<file path="src/rtl/ex_operand_stage_pkg.sv">
// Shared pipeline definitions for the 8-bit MIPS ID/EX operand stage.
// Covers operand widths, register-zero encoding and the EX operand-mux select encoding.
package ex_operand_stage_pkg;
  localparam int PIPE_DATA_W = 8;
  localparam int PIPE_REG_W  = 3;
  localparam int PIPE_CNT_W  = 16;

  localparam logic FWD_REGFILE = 1'b0;
  localparam logic FWD_BYPASS  = 1'b1;

  localparam logic [PIPE_REG_W-1:0] REG_ZERO = '0;
endpackage

</file>
<file path="src/rtl/ex_operand_stage_hazard_detect.sv">
// Load-use hazard compare between the instruction in ID and a load sitting in EX.
// The result is purely combinational; the caller turns it into a bubble.
module hazard_detect
  import ex_operand_stage_pkg::*;
#(
  parameter int REG_W = PIPE_REG_W
) (
  input  logic             id_valid,
  input  logic [REG_W-1:0] id_rs,
  input  logic [REG_W-1:0] id_rt,
  input  logic             ex_valid,
  input  logic             ex_mem_read,
  input  logic [REG_W-1:0] ex_rd,
  output logic             stall
);

  logic rd_nonzero;
  logic src_match;

  // A load into r0 never produces a value anyone can consume.
  assign rd_nonzero = (ex_rd != REG_W'(REG_ZERO));
  assign src_match  = (ex_rd == id_rs) | (ex_rd == id_rt);
  assign stall      = id_valid & ex_valid & ex_mem_read & rd_nonzero & src_match;

endmodule

</file>
<file path="src/rtl/ex_operand_stage.sv">
// ID/EX operand stage: registers decoded operands, tracks the EX/MEM destination,
// drives per-operand bypass select/data and inserts a bubble on load-use hazards.
module ex_operand_stage
  import ex_operand_stage_pkg::*;
#(
  parameter int DATA_W = PIPE_DATA_W,
  parameter int REG_W  = PIPE_REG_W,
  parameter int CNT_W  = PIPE_CNT_W
) (
  input  logic              clk,
  input  logic              reset,
  input  logic              id_valid,
  input  logic [REG_W-1:0]  id_rs,
  input  logic [REG_W-1:0]  id_rt,
  input  logic [REG_W-1:0]  id_rd,
  input  logic [DATA_W-1:0] id_rs_data,
  input  logic [DATA_W-1:0] id_rt_data,
  input  logic              id_reg_write,
  input  logic              id_mem_read,
  input  logic              flush,
  input  logic [DATA_W-1:0] ex_result,
  input  logic              wb_valid,
  input  logic              wb_reg_write,
  input  logic [REG_W-1:0]  wb_rd,
  input  logic [DATA_W-1:0] wb_data,
  output logic              id_ready,
  output logic              ex_valid,
  output logic [REG_W-1:0]  ex_rs,
  output logic [REG_W-1:0]  ex_rt,
  output logic [REG_W-1:0]  ex_rd,
  output logic [DATA_W-1:0] ex_rs_data,
  output logic [DATA_W-1:0] ex_rt_data,
  output logic              ex_reg_write,
  output logic              ex_mem_read,
  output logic              fwd_sel_a,
  output logic              fwd_sel_b,
  output logic [DATA_W-1:0] fwd_data_a,
  output logic [DATA_W-1:0] fwd_data_b,
  output logic [CNT_W-1:0]  stall_count
);

  function automatic logic [CNT_W-1:0] sat_inc(input logic [CNT_W-1:0] cnt);
    return (cnt == {CNT_W{1'b1}}) ? cnt : cnt + 1'b1;
  endfunction

  // Returns {select, bypass data}; a non-load result in MEM beats WB.
  function automatic logic [DATA_W:0] fwd_pick(
    input logic              ex_vld,
    input logic [REG_W-1:0]  src,
    input logic              m_vld,
    input logic              m_rw,
    input logic              m_mr,
    input logic [REG_W-1:0]  m_rd,
    input logic [DATA_W-1:0] m_data,
    input logic              w_vld,
    input logic              w_rw,
    input logic [REG_W-1:0]  w_rd,
    input logic [DATA_W-1:0] w_data
  );
    logic              src_nz;
    logic              mem_hit;
    logic              wb_hit;
    logic [DATA_W-1:0] data;
    src_nz  = (src != REG_W'(REG_ZERO));
    mem_hit = ex_vld & m_vld & m_rw & ~m_mr & (m_rd == src) & src_nz;
    wb_hit  = ex_vld & w_vld & w_rw & (w_rd == src) & src_nz;
    if (mem_hit)
      data = m_data;
    else if (wb_hit)
      data = w_data;
    else
      data = '0;
    return {((mem_hit | wb_hit) ? FWD_BYPASS : FWD_REGFILE), data};
  endfunction

  logic              stall;

  logic              vld_p1;
  logic [REG_W-1:0]  rs_p1;
  logic [REG_W-1:0]  rt_p1;
  logic [REG_W-1:0]  rd_p1;
  logic [DATA_W-1:0] rs_data_p1;
  logic [DATA_W-1:0] rt_data_p1;
  logic              reg_write_p1;
  logic              mem_read_p1;

  logic              vld_p2;
  logic [REG_W-1:0]  rd_p2;
  logic              reg_write_p2;
  logic              mem_read_p2;
  logic [DATA_W-1:0] data_p2;

  logic [CNT_W-1:0]  stall_cnt;
  logic [DATA_W:0]   fwd_a;
  logic [DATA_W:0]   fwd_b;

  hazard_detect #(
    .REG_W(REG_W)
  ) u_hazard (
    .id_valid    (id_valid),
    .id_rs       (id_rs),
    .id_rt       (id_rt),
    .ex_valid    (vld_p1),
    .ex_mem_read (mem_read_p1),
    .ex_rd       (rd_p1),
    .stall       (stall)
  );

  // A taken branch kills the stalled instruction anyway, so ID may advance.
  assign id_ready = ~stall | flush;

  // ---- ID -> EX boundary ----
  always_ff @(posedge clk or posedge reset) begin
    if (reset) begin
      vld_p1       <= 1'b0;
      rs_p1        <= '0;
      rt_p1        <= '0;
      rd_p1        <= '0;
      rs_data_p1   <= '0;
      rt_data_p1   <= '0;
      reg_write_p1 <= 1'b0;
      mem_read_p1  <= 1'b0;
    end else if (flush || stall) begin
      vld_p1 <= 1'b0;
    end else begin
      vld_p1       <= id_valid;
      rs_p1        <= id_rs;
      rt_p1        <= id_rt;
      rd_p1        <= id_rd;
      rs_data_p1   <= id_rs_data;
      rt_data_p1   <= id_rt_data;
      reg_write_p1 <= id_reg_write;
      mem_read_p1  <= id_mem_read;
    end
  end

  // ---- EX -> MEM boundary ----
  always_ff @(posedge clk or posedge reset) begin
    if (reset) begin
      vld_p2       <= 1'b0;
      rd_p2        <= '0;
      reg_write_p2 <= 1'b0;
      mem_read_p2  <= 1'b0;
      data_p2      <= '0;
    end else begin
      vld_p2       <= vld_p1;
      rd_p2        <= rd_p1;
      reg_write_p2 <= reg_write_p1;
      mem_read_p2  <= mem_read_p1;
      data_p2      <= ex_result;
    end
  end

  always_ff @(posedge clk or posedge reset) begin
    if (reset)
      stall_cnt <= '0;
    else if (stall && !flush)
      stall_cnt <= sat_inc(stall_cnt);
  end

  assign fwd_a = fwd_pick(vld_p1, rs_p1, vld_p2, reg_write_p2, mem_read_p2, rd_p2, data_p2,
                          wb_valid, wb_reg_write, wb_rd, wb_data);
  assign fwd_b = fwd_pick(vld_p1, rt_p1, vld_p2, reg_write_p2, mem_read_p2, rd_p2, data_p2,
                          wb_valid, wb_reg_write, wb_rd, wb_data);

  assign fwd_sel_a  = fwd_a[DATA_W];
  assign fwd_data_a = fwd_a[DATA_W-1:0];
  assign fwd_sel_b  = fwd_b[DATA_W];
  assign fwd_data_b = fwd_b[DATA_W-1:0];

  assign ex_valid     = vld_p1;
  assign ex_rs        = rs_p1;
  assign ex_rt        = rt_p1;
  assign ex_rd        = rd_p1;
  assign ex_rs_data   = rs_data_p1;
  assign ex_rt_data   = rt_data_p1;
  assign ex_reg_write = reg_write_p1;
  assign ex_mem_read  = mem_read_p1;
  assign stall_count  = stall_cnt;

endmodule

</file>
<file path="config.mk">
export PLATFORM = asap7
export DESIGN_NAME = ex_operand_stage
export DESIGN_NICKNAME = d
export VERILOG_FILES = /design/src/rtl/ex_operand_stage_pkg.sv /design/src/rtl/ex_operand_stage_hazard_detect.sv /design/src/rtl/ex_operand_stage.sv
export SDC_FILE = /design/constraint.sdc
export NUM_CORES = 1
export LEC_CHECK = 0
export ABC_AREA = 0
export BUFFER_PORTS_ARGS = -buffer_cell BUFx2_ASAP7_75t_R
export CORE_MARGIN = 2
export CORE_UTILIZATION = 50
export CORNER = TC
export DETAILED_ROUTE_END_ITERATION = 10
export PLACE_DENSITY = 0.79
export SYNTH_ARGS = -nofsm -noshare
export SYNTH_HDL_FRONTEND = slang
export SYNTH_HIERARCHICAL = 1
export SYNTH_MINIMUM_KEEP_SIZE = 0
export SYNTH_SLANG_ARGS = --single-unit
export TNS_END_PERCENT = 1
</file>
<file path="constraint.sdc">
# times in ps, capacitances in fF
create_clock -name clk -period 601 [get_ports clk]
set_clock_uncertainty 5 [all_clocks]
set_input_delay 90.15 -clock clk [delete_from_list [all_inputs] [get_ports clk]]
set_output_delay 90.15 -clock clk [all_outputs]
set_load 0.5 [all_outputs]
</file>
Word-level counts from Yosys, hierarchy flattened
Cells that the tools add are included.

storage, ports and cells
  register bits after elaboration = 58
  output and inout port bits = 63

operators by class
  add/subtract/negate cells = 1
  eq/ne operators = 7
  multiplexer cells = 7
  bitwise gates (word level) = 24
  reductions and logical operators = 7

operators with widths
  cell                     number
  $mux W8                  4
  $eq A3 B3 Y1             6
  $and A1 B1 Y1            17
  $add A16 B1 Y16 const B  1
  $eq A16 B16 Y1 const B   1
  $reduce_bool A3 Y1       3
  $or A1 B1 Y1             4
  $mux W1                  3
  $not A1 Y1               3
  $reduce_and A2 Y1        1
  $logic_and A1 B1 Y1      1
  $logic_not A1 Y1         1
  $logic_or A1 B1 Y1       1

Longest topological paths before layout
Gate-level depths: netlist (run 1).

  word-level depth = 7
  mapped depth = 9

Modules after synthesis
Netlist (run 1), hierarchy kept.

modules (own cells, without submodules)
  module            times used  cells each  area each (um^2)  sequential area each (um^2)
  ex_operand_stage  1           328         45.912            21.987
  hazard_detect     1           13          1.575             0.000

Least setup slack after synthesis (run 1)
OpenSTA, ideal clock, no wires.

  kind = flip-flop to flip-flop
  start point = reg rd_p1[0] (netlist: ex_rd[0])
  end point = reg stall_cnt[15] (netlist: stall_count[15])
  library setup time = 28.0 ps
  data arrival time = 300.7 ps
  required time = 568.0 ps
  path slack = 267.4 ps
  stages on the path, launching flop included = 10
  path buffers = 1
  period minus slack after synthesis = 333.6 ps
  cells stage by stage = DFFASRHQNx1 > INVx1 > XNOR2x1 > OA211x2 > OA21x2 > INVx1 > OR3x1 > BUFx6f > OR4x2 > OAI21x1

on the way
  longest elaborated chain between the ends = 5
  elaborated cells on any way between the ends = 8
  classes of those cells = 2 x eq/ne; 3 x bitwise; 3 x reduce/logical

ends and longest elaborated chain
  element                                                    RTL line                                                                    RTL
  start, declared                                            ex_operand_stage.sv:81                                                      logic [REG_W-1:0] rd_p1;
  start signal, assigned                                     ex_operand_stage.sv:129                                                     rd_p1 <= id_rd;
  $eq A3 B3 Y1 / $reduce_bool A3 Y1 (equally long branches)  ex_operand_stage_hazard_detect.sv:22, ex_operand_stage_hazard_detect.sv:21
  $or A1 B1 Y1 / $and A1 B1 Y1 (equally long branches)       ex_operand_stage_hazard_detect.sv:22, ex_operand_stage_hazard_detect.sv:23
  $and A1 B1 Y1 *                                            ex_operand_stage_hazard_detect.sv:23                                        assign stall = id_valid & ex_valid & ex_mem_read & rd_nonzero & src_match;
  named net stall                                            ex_operand_stage.sv:76                                                      logic stall;
  $logic_and A1 B1 Y1 *                                      ex_operand_stage.sv:157                                                     else if (stall && !flush)
  $reduce_and A2 Y1 (no line) *                              --
  end signal, assigned                                       ex_operand_stage.sv:158                                                     stall_cnt <= sat_inc(stall_cnt);
  end, declared                                              ex_operand_stage.sv:93                                                      logic [CNT_W-1:0] stall_cnt;

Mark *: on every way through the listed nets, which the timed path passes. The rest lies on a longest branch.
A chain may end at the register's enable or synchronous reset.

Worst setup path in the final report (run 1)
  start point = reg rs_p1[0] (netlist: ex_rs[0])
  end point = out fwd_data_a[7]

on the way
  longest elaborated chain between the ends = 5
  elaborated cells on any way between the ends = 9
  classes of those cells = 2 x eq/ne; 2 x mux; 4 x bitwise; 1 x reduce/logical

ends and longest elaborated chain
  element                      RTL line                 RTL
  start, declared              ex_operand_stage.sv:79   logic [REG_W-1:0] rs_p1;
  start signal, assigned       ex_operand_stage.sv:127  rs_p1 <= id_rs;
  $eq A3 B3 Y1                 ex_operand_stage.sv:66   wb_hit = ex_vld & w_vld & w_rw & (w_rd == src) & src_nz;
  $and A1 B1 Y1 (2 in series)  ex_operand_stage.sv:66
  $mux W8                      ex_operand_stage.sv:69   else if (wb_hit)
  $mux W8 *                    ex_operand_stage.sv:67   if (mem_hit)
  end, declared                ex_operand_stage.sv:37   output logic [DATA_W-1:0] fwd_data_a,

Every way passes the cells marked *; elsewhere a longest branch is shown, timed or not.

==> metrics.md, run 1 <==
| Metric | Value |
|---|---|
| Total track usage | 6.809% |
| Part of the power in registers | 44.9% |
| Core ar. | 91.34 um2 |
| Leak Pwr | 43.01 nW |
| DRC | 0 |
| Chip Height | 13.75 um |
| Post-DP HPWL | 882.6 um |
| Fraction of layout cells with a size suffix above 1 | 37.01% |
| Rel. slew slack | 21.56% |
| Pre-CTS setup slack | 206.6 ps |
| Least-Margin Pin Slew | 251.0 ps |
| Pint | 0.1828 mW |
| Synth cell types | 31 |
| Clock sink count | 58 |
| Worst Hold Class | primary input to flop |
| Hold buffer count at CTS | 0 |
| Routed length on M4 | 126 um |
| Number of cells produced by synthesis | 341 |
| Gp weighted congestion | 0.5599 |
| #FFs+latches synth | 58 |
| Die footprint | 188.9 um2 |
| Bufs on Longest Clock Path | 2 |
| Adder-cell share of the synthesized area | 0% |
| P&R area growth vs syn | 27.11% |
| Post-layout min period | 423.6 ps |
| # IOs | 115 |
| GRT Residual Overflow | 0 |
| Compound-Gate Fraction of Synth Area | 13.11% |
| Mean Syn Cell Area | 0.1393 um2 |
| Initial Utilization | 51.99% |
| Setup CP Type | flop to output pin |
| ANT cells | 0 |
| Largest family of logic cells by synthesized area | simple AND/OR/NAND/NOR gates |
| M2 wire length | 358 um |
| CTS tree | done |
| Worst vdd ir | 1341 uV |
| Critical Path AT | 328 ps |
| Reg2Reg Depth | 7 |
| Detail Route Antenna Nets | 0 |
| Port bufs | 114 |
| Post-Syn Area | 47.49 um2 |
| Vias after detailed routing | 3,560 |
| Worst Setup End Kind | output pin |
| Share of the synthesized area in the top cell type | 46.30% |
| FP Rows | 35 |
| Nets | 557 |
| Max FO, Critical Path | 9 |
| Placed Area | 58.95 um2 |
| Net Sw Frac | 33.05% |
| Slew Limit Fails | 0 |
| Vias/cell | 6.159 |
| Mean routed wirelength per cell | 1.848 um |
| Sequential area share after synthesis | 46.30% |
| First-pass GRT wire length | 1694 um |
| Post-CTS Setup Repair Bufs | 0 |
| Max H-tree Level | 3 |
| Psw | 0.09024 mW |
| Top cell types by occurrence after synthesis | INVx1, DFFASRHQNx1, NAND2x1 |
| Critical path required time | 506 ps |
| CTS Root Cell | BUFx2 |
| DR iter-0 viols | 83 |
| Worst-Skew Late Latency | 60 ps |
| Comb power frac | 27.1% |
| DIE WIDTH | 13.75 um |
| Total Routed Length | 1068 um |
| Hold Path Depth | 1 |
| Main flop type after synthesis | DFFASRHQNx1 |
| Most frequent cell after synthesis | INVx1 |
| TritonCTS Buffers | 9 |
| TNS Setup | 0 ps |
| Area leader, netlist | DFFASRHQNx1 |
| Post-synthesis async set-or-reset flop share | 100.0% |
| Largest net degree at the start of global routing | 59 |
| CTS clk-pin slew, worst paths | 29 ps |
| Wire length on M3 | 492 um |
| Post_cts resized | 0 |
| Outcome | finished, final reports clean |
| Final WS setup | 177.4 ps |
| Clk pwr share | 28.0% |
| Yosys warning total | 33 |
| Power, Total | 0.2731 mW |
| Xor and xnor fraction of the mapped netlist area | 6.693% |
| Max Fclk | 2.361 GHz |
| Pwr per Cell Area | 4524 nW/um2 |
| MaxCap Viol Count | 0 |
| Final instance area | 60.36 um2 |
| First-pass DRT Iterations | 4 |
| Fin crit share | 70.48% |
| Crit path launch type | flop |
| Final setup fails | 0 |
| Synth top area cells | DFFASRHQNx1, NAND2x1, OA21x2, AND4x1, INVx1 |
| Count of final hold-check violations | 0 |
| Post-synthesis simple-gate area fraction | 25.21% |
| Unrepaired setup endpoints after global routing | no |
| Vias in the first global route | 3,383 |
==> power groups by stage <==
stage               Clock [mW]  Combinational, mW  Sequential [mW]
finish                  0.0765             0.0739            0.123
floorplan                    0             0.0545            0.122
global placement             0             0.0732            0.125
detailed placement           0             0.0745            0.125
global route            0.0808             0.0787            0.124
CTS                     0.0772             0.0748            0.123
==> metrics by stage <==
stage,std cells,utilization [%],hold WS [ps]
3_5_place_dp,564,64.53,53.95
2_1_floorplan,398,-,51.14
6_report,578,66.08,22.19
5_1_grt,578,66.08,16.47
3_3_place_gp,564,64.53,53.87
4_1_cts,578,66.08,20.59
==> worst max-delay path, cell delays in order (launching register included) <==
cell,delay (ps)
DFFASRHQNx1,78
INVx1,32
AO22x1,35
OR5x1,69
AO21x1,33
BUFx2,19
==> area by class of cell <==
| cell class | count | area (um2) |
|---|---|---|
| clock inverters | 1 | 0.07290 |
| inverters | 61 | 2.697 |
| flip-flops and latches | 58 | 21.99 |
| repair buffers | 114 | 8.311 |
| well taps | 70 | 2.041 |
| tie cells | 58 | 2.537 |
| multi-input cells | 203 | 21.37 |
| clock buffers | 13 | 1.341 |
| fillers | 524 | 30.98 |
==> sequential cells by signal, summed over array words and instances (netlist names) <==
signal and count:
ex_rs_data 8, reg_write_p2 1, ex_reg_write 1, vld_p2 1, stall_count 16, ex_mem_read 1, data_p2 8, ex_rt 3
ex_rs 3, ex_valid 1, ex_rd 3, mem_read_p2 1, rd_p2 3, ex_rt_data 8
==> placed cells by master, fill, tap and decap left out, types with 7 or more instances in the layout <==
cell	Yosys	routed
AND4x1	28	28
AND5x1	8	8
AO21x1	20	20
BUFx2	16	124
DFFASRHQNx1	58	58
INVx1	60	59
NAND2x1	37	37
OA21x2	30	30
OR3x1	10	10
OR4x1	7	7
TIEHIx1	1	58
XNOR2x1	9	9
XNOR2x2	8	8
==> final timing paths <==
check / start / endpoint / slack [ps]
worst min register to register: ex_reg_write / reg_write_p2 / 53
worst max register to register: ex_rd[0] / ex_rt[0] / 209
worst max-delay path: ex_rs[0] / fwd_data_a[7] / 177
max in group asynchronous: reset / mem_read_p2 / 458
min in group asynchronous: reset / ex_rt_data[6] / 81
worst min-delay path: ex_result[1] / data_p2[1] / 22
==> kinds of logic after synthesis <==
kind of cell | Yosys count
and+or+nand+nor | 123
buffers and inverters | 79
AOI/OAI and AO/OA | 61
DFF | 58
xor gates and xnor gates | 19
other | 1
==> per-layer routing <==
metal / track usage, % / share of wire, %
M3: 13.23 / 46
M5: 4.005 / 8.4
M2: 12.73 / 34
M7: 0 / 0
M6: 0 / 0
M4: 3.646 / 12
No activity file was read; power rests on OpenSTA's default activity.
==> inputs of run 2 (changes only) <==
- clock period: 601 -> 430 ps (I/O delays scaled with it)
==> metrics.md, run 2 (same netlist as run 1, synthesis figures left out) <==
| Metric | Value |
|---|---|
| Dpl cells | 566 (was 564) |
| Worst Setup End Kind | output pin (unchanged) |
| Post_cts resized | 0 (unchanged) |
| Initial Utilization | 51.99% (unchanged) |
| Worst flop-to-flop path startpoint | ex_rd[0] (unchanged) |
| Vias in the first global route | 3,535 (was 3,383) |
| # IOs | 115 (unchanged) |
| Placed Area | 59.18 um2 (was 58.95 um2) |
| Clk pwr share | 26.9% (was 28.0%) |
| Fraction of layout cells with a size suffix above 1 | 38.46% (was 37.01%) |
| DR iter-0 viols | 79 (was 83) |
| Least-Margin Pin Slew | 244.5 ps (was 251.0 ps) |
| Comb power frac | 27.8% (was 27.1%) |
| R2R setup slack | 63 ps (was 209 ps) |
| Leak Pwr | 43.67 nW (was 43.01 nW) |
| Core ar. | 91.34 um2 (unchanged) |
| Setup CP Type | flop to output pin (unchanged) |
| Total Routed Length | 1067 um (was 1068 um) |
| DRC | 0 (unchanged) |
| Outcome | finished, final reports clean (unchanged) |
| Final setup fails | 0 (unchanged) |
| Final Util | 66.94% (was 66.08%) |
| Final non-filler cell total | 590 (was 578) |
| Pwr per Cell Area | 6174 nW/um2 (was 4524 nW/um2) |
| CTS tree | done (unchanged) |
| Fin crit share | 92.88% |
| Critical path required time | 361 ps (was 506 ps) |
| FP Rows | 35 (unchanged) |
| Max H-tree Level | 3 (unchanged) |
| Bufs on Longest Clock Path | 2 (unchanged) |
| Final instance area | 61.15 um2 (was 60.36 um2) |
| Crit path to | fwd_data_a[1] (was fwd_data_a[7]) |
| Rel. slew slack | 23.59% (was 21.56%) |
| Worst R2R End | stall_count[10] (was ex_rt[0]) |
| Unrepaired setup endpoints after global routing | no (unchanged) |
| Vias/cell | 6.266 (was 6.159) |
| GRT Residual Overflow | 0 (unchanged) |
| Max Fclk | 2.504 GHz |
| Most common cell after layout, fill and taps aside | BUFx2 (unchanged) |
| Largest net degree at the start of global routing | 59 (unchanged) |
| Gp weighted congestion | 0.5547 (was 0.5599) |
| Post-layout min period | 399.4 ps |
| Count of final hold-check violations | 0 (unchanged) |
| MaxCap Viol Count | 0 (unchanged) |
| Crit path launch type | flop (unchanged) |
| Pre-CTS setup slack | 72.15 ps (was 206.6 ps) |
| Reg area | 21.99 um2 (unchanged) |
| Net Sw Frac | 34.87% (was 33.05%) |
| Part of the power in registers | 45.3% (was 44.9%) |
| DIE WIDTH | 13.75 um (unchanged) |
| Slew Limit Fails | 0 (unchanged) |
| Worst vdd ir | 2067 uV (was 1341 uV) |
| Most frequent cells in the layout | BUFx2, INVx1, DFFASRHQNx1, TIEHIx1, NAND2x1 (unchanged) |
| Crit-path cells | INVx2, AO22x1, OR5x1, AO21x1, BUFx2 (was INVx1, AO22x1, OR5x1, AO21x1, BUFx2) |
| Nets | 567 (was 557) |
| Pint | 0.2458 mW (was 0.1828 mW) |
| Multi-input gate area | 21.37 um2 (unchanged) |
| Peak per-stage delay on the critical path | 93 ps (was 78 ps) |
| Hold buffer count at CTS | 8 (was 0) |
| Max FO, Critical Path | 9 (unchanged) |
| ANT cells | 0 (unchanged) |
| P&R area growth vs syn | 28.77% (was 27.11%) |
| TritonCTS Buffers | 9 (unchanged) |
| Slowest cell on crit path | DFFASRHQNx1 (unchanged) |
| Vias after detailed routing | 3,697 (was 3,560) |
| Worst Hold Class | primary input to flop (unchanged) |
| Max reg flops | 16 (unchanged) |
| CTS clk-pin slew, worst paths | 31 ps (was 29 ps) |
| Reg2Reg Depth | 8 (was 7) |
| Die footprint | 188.9 um2 (unchanged) |
| Total track usage | 6.960% (was 6.809%) |
| Detail Route Antenna Nets | 0 (unchanged) |
| First-pass GRT wire length | 1733 um (was 1694 um) |
| Mean routed wirelength per cell | 1.808 um (was 1.848 um) |
| Psw | 0.1316 mW (was 0.09024 mW) |
| Port bufs | 114 (unchanged) |
| Post-DP HPWL | 871.1 um (was 882.6 um) |
| Crit path launch | ex_rs[2] (was ex_rs[0]) |
| Final WS setup | 30.61 ps (was 177.4 ps) |
| Worst-Skew Late Latency | 61 ps (was 60 ps) |
| Chip Height | 13.75 um (unchanged) |
| Fill cells | 556 (was 524) |
| Post-CTS Setup Repair Bufs | 0 (unchanged) |
| CTS Root Cell | BUFx2 (unchanged) |
| Critical Path AT | 330 ps (was 328 ps) |
| Clock sink count | 58 (unchanged) |
| TNS Setup | 0 ps (unchanged) |
| First-pass DRT Iterations | 3 (was 4) |
-- run 2: power by group through the flow --
stage	logic, mW	registers (mW)	clock network [mW]
6_report	0.105	0.171	0.102
4_1_cts	0.106	0.171	0.103
5_1_grt	0.112	0.173	0.108
2_1_floorplan	0.0762	0.170	0
3_3_place_gp	0.103	0.175	0
3_5_place_dp	0.105	0.175	0
-- run 2: how the worst min path moves through the flow --
| stage | from | endpoint | slack, ps | depth (start not counted) |
|---|---|---|---|---|
| 3_5_place_dp | ex_reg_write | reg_write_p2 | 54 | 1 |
| 6_report | ex_result[3] | data_p2[3] | 11 | 2 |
| 5_1_grt | ex_result[3] | data_p2[3] | 3 | 2 |
| 2_1_floorplan | ex_result[0] | data_p2[0] | 49 | 0 |
| 3_3_place_gp | ex_reg_write | reg_write_p2 | 53 | 1 |
| 4_1_cts | ex_result[1] | data_p2[1] | 8 | 2 |
-- run 2: final cells by class --
| class | instances | area share (%) |
|---|---|---|
| Clock buffer | 12 | 1.764 |
| Inverter | 61 | 4.411 |
| Sequential cell | 58 | 35.96 |
| Timing Repair Buffer | 124 | 14.93 |
| Clock inverter | 4 | 0.5007 |
| Multi-Input combinational cell | 203 | 34.95 |
| Tap cell | 70 | 3.338 |
| Tie cell | 58 | 4.149 |
-- run 2: per-stage QoR --
| stage | total power, mW | hold slack [ps] |
|---|---|---|
| 6_report | 0.3775 | 11.46 |
| 4_1_cts | 0.3799 | 8.020 |
| 2_1_floorplan | 0.2462 | 49.12 |
| 3_5_place_dp | 0.2799 | 53.81 |
| 3_3_place_gp | 0.2778 | 52.90 |
| 5_1_grt | 0.3932 | 3.052 |
-- run 2: critical path: cells and delay by family, from the launching register on --
family / cells / cell delay [ps]
flip-flops: 1 / 93
AND/OR/NAND/NOR: 1 / 70
buffers and inverters: 2 / 41
AO/OA/AOI/OAI: 2 / 64
-- run 2: routing by layer --
layer  vias up  routed length (um)  track usage, %
M1        1415                   -               -
M2        1947                 361           13.56
M3         258                 483           12.94
M4          77                 136           4.264
M5           0                  85           3.731
M6           0                   0               0
M7           -                   0               0
==> inputs of run 3 (changes only) <==
- clock period: 430 -> 410 ps (I/O delays scaled with it)
==> metrics.md, run 3 (same netlist as run 1, synthesis figures left out) <==
| Metric | Value |
|---|---|
| Outcome | finished, final reports clean (unchanged) |
| Crit path depth | 5 (unchanged) |
| Power, Total | 0.4033 mW (was 0.3775 mW) |
| Vias/cell | 6.159 (was 6.266) |
| Final instance area | 61.31 um2 (was 61.15 um2) |
| Max reg flops | 16 (unchanged) |
| Pre-CTS setup slack | 51.68 ps (was 72.15 ps) |
| Nets | 568 (was 567) |
| CTS tree | done (unchanged) |
| Slew Limit Fails | 0 (unchanged) |
| TNS Setup | 0 ps (unchanged) |
| Fill cells | 524 (was 556) |
| MaxCap Viol Count | 0 (unchanged) |
| Final hold slack | 10.59 ps (was 11.46 ps) |
| Max H-tree Level | 3 (unchanged) |
| Worst Path Buf+Inv | 2 (unchanged) |
| Worst vdd ir | 2402 uV (was 2067 uV) |
| Worst flop-to-flop path startpoint | ex_rd[2] (was ex_rd[0]) |
| First-pass GRT wire length | 1724 um (was 1733 um) |
| Routing usage on M2 | 14.17% (was 13.56%) |
| Final setup fails | 0 (unchanged) |
| First-pass DRT Iterations | 4 (was 3) |
| Die footprint | 188.9 um2 (unchanged) |
| Unrepaired setup endpoints after global routing | no (unchanged) |
| Core ar. | 91.34 um2 (unchanged) |
| Max Fclk | 2.527 GHz |
| TritonCTS Buffers | 9 (unchanged) |
| Reg2Reg Depth | 8 (unchanged) |
| Worst R2R End | stall_count[10] (unchanged) |
| Total track usage | 6.854% (was 6.960%) |
| GRT Residual Overflow | 0 (unchanged) |
| Worst Setup End Kind | output pin (unchanged) |
| Wire length on M3 | 506 um (was 483 um) |
| # IOs | 115 (unchanged) |
| Crit path launch | ex_rs[2] (unchanged) |
| Rel. slew slack | 19.68% (was 23.59%) |
| Clock sink count | 58 (unchanged) |
| Fin crit share | 96.52% |
| Worst-Skew Late Latency | 60 ps (was 61 ps) |
| Initial Utilization | 51.99% (unchanged) |
| DRC | 0 (unchanged) |
| Most frequent cells in the layout | BUFx2, INVx1, DFFASRHQNx1, TIEHIx1, NAND2x1 (unchanged) |
| Peak per-stage delay on the critical path | 93 ps (about the same) |
| CTS clk-pin slew, worst paths | 31 ps (about the same) |
| Post_cts resized | 0 (unchanged) |
| P&R area growth vs syn | 29.11% (was 28.77%) |
| Leak Pwr | 43.97 nW (was 43.67 nW) |
| Routed length on M4 | 110 um (was 136 um) |
| Post-DP HPWL | 865.1 um (was 871.1 um) |
| Post-layout min period | 395.7 ps |
| Most common cell after layout, fill and taps aside | BUFx2 (unchanged) |
| Top delay family on crit path | flip-flops (unchanged) |
| Gp weighted congestion | 0.5433 (was 0.5547) |
| Final non-filler cell total | 590 (unchanged) |
| FP Rows | 35 (unchanged) |
| Vias after detailed routing | 3,634 (was 3,697) |
| Placed Area | 59.09 um2 (was 59.18 um2) |
| Least-Margin Pin Slew | 257.0 ps (was 244.5 ps) |
| Crit path to | fwd_data_a[1] (unchanged) |
| Pwr per Cell Area | 6579 nW/um2 (was 6174 nW/um2) |
| DR iter-0 viols | 85 (was 79) |
| M4 GRT Util | 3.275% (was 4.264%) |
| Final Util | 67.12% (was 66.94%) |
| Count of final hold-check violations | 0 (unchanged) |
| Fraction of layout cells with a size suffix above 1 | 38.46% (unchanged) |
| Critical path required time | 344 ps (was 361 ps) |
| GRT M3 Usage | 12.86% (was 12.94%) |
| Critical Path AT | 329 ps (was 330 ps) |
| Crit path launch type | flop (unchanged) |
| Port bufs | 114 (unchanged) |
| Total Routed Length | 1077 um (was 1067 um) |
| R2R setup slack | 45 ps (was 63 ps) |
| Detail Route Antenna Nets | 0 (unchanged) |
| Bufs on Longest Clock Path | 2 (unchanged) |
| Setup CP Type | flop to output pin (unchanged) |
| Crit-path cells | INVx2, AO22x1, OR5x1, AO21x1, BUFx2 (unchanged) |
| Most Crowded Layer GR | M2 (unchanged) |
| M2 wire length | 382 um (was 361 um) |
| Chip Height | 13.75 um (unchanged) |
| Vias in the first global route | 3,440 (was 3,535) |
| DIE WIDTH | 13.75 um (unchanged) |
| Largest net degree at the start of global routing | 59 (unchanged) |
| Worst Hold Class | primary input to flop (unchanged) |
| ANT cells | 0 (unchanged) |
| Dpl cells | 565 (was 566) |
| Slowest cell on crit path | DFFASRHQNx1 (unchanged) |
| Final WS setup | 14.27 ps (was 30.61 ps) |
| Max FO, Critical Path | 9 (unchanged) |
| CTS Root Cell | BUFx2 (unchanged) |
| Mean routed wirelength per cell | 1.825 um (was 1.808 um) |
[run 3: cell count changes in the layout (fill, tap and decap cells not counted), sizes merged]
cell	previous run	this run
INV	65	62
BUF	136	139
[run 3: area by class of cell]
cell class / count / area (um2) / share of cell area [%]
Timing Repair Buffer: 125 / 9.215 / 15.03
Tap cell: 70 / 2.041 / 3.329
Clock buffer: 14 / 1.385 / 2.259
Clock inverter: 1 / 0.07290 / 0.1189
Sequential cell: 58 / 21.99 / 35.86
Multi-Input combinational cell: 203 / 21.37 / 34.86
Tie cell: 58 / 2.537 / 4.138
Inverter: 61 / 2.697 / 4.400
[run 3: repair_timing]
item	CTS	global route
hold endpoints to repair	8	0
setup buffers	0	2
setup endpoints to repair	0	1
hold buffers	8	0
[run 3: metal layers]
metal / up-vias / share of wire (%)
M7: - / 0
M6: 0 / 0
M5: 0 / 7.1
M4: 71 / 10
M3: 203 / 47
M2: 1942 / 35
M1: 1418 / -
[run 3: worst min path at each step]
stage	slack, ps	endpoint	cells past startpoint	startpoint
floorplan	46	data_p2[0]	0	ex_result[0]
global placement	52	reg_write_p2	1	ex_reg_write
detailed placement	54	reg_write_p2	1	ex_reg_write
CTS	8	data_p2[1]	2	ex_result[1]
global route	4	data_p2[2]	2	ex_result[2]
finish	11	data_p2[3]	2	ex_result[3]
[run 3: report_power, final]
group	total, mW	switching (mW)	internal, mW	leakage [nW]
clock	0.113	0.0573	0.0559	1.68
sequential	0.179	0.0213	0.158	10.4
combinational	0.111	0.0549	0.0561	31.9
total	0.403	0.133	0.270	44.0
[run 3: worst reg2reg max path: cells and delay by family (launching register included)]
family	cells	stage delay (ps)
buffers and inverters	2	45
flip-flops	1	67
XOR/XNOR	2	61
AO/OA/AOI/OAI	2	54
AND/OR/NAND/NOR	2	115
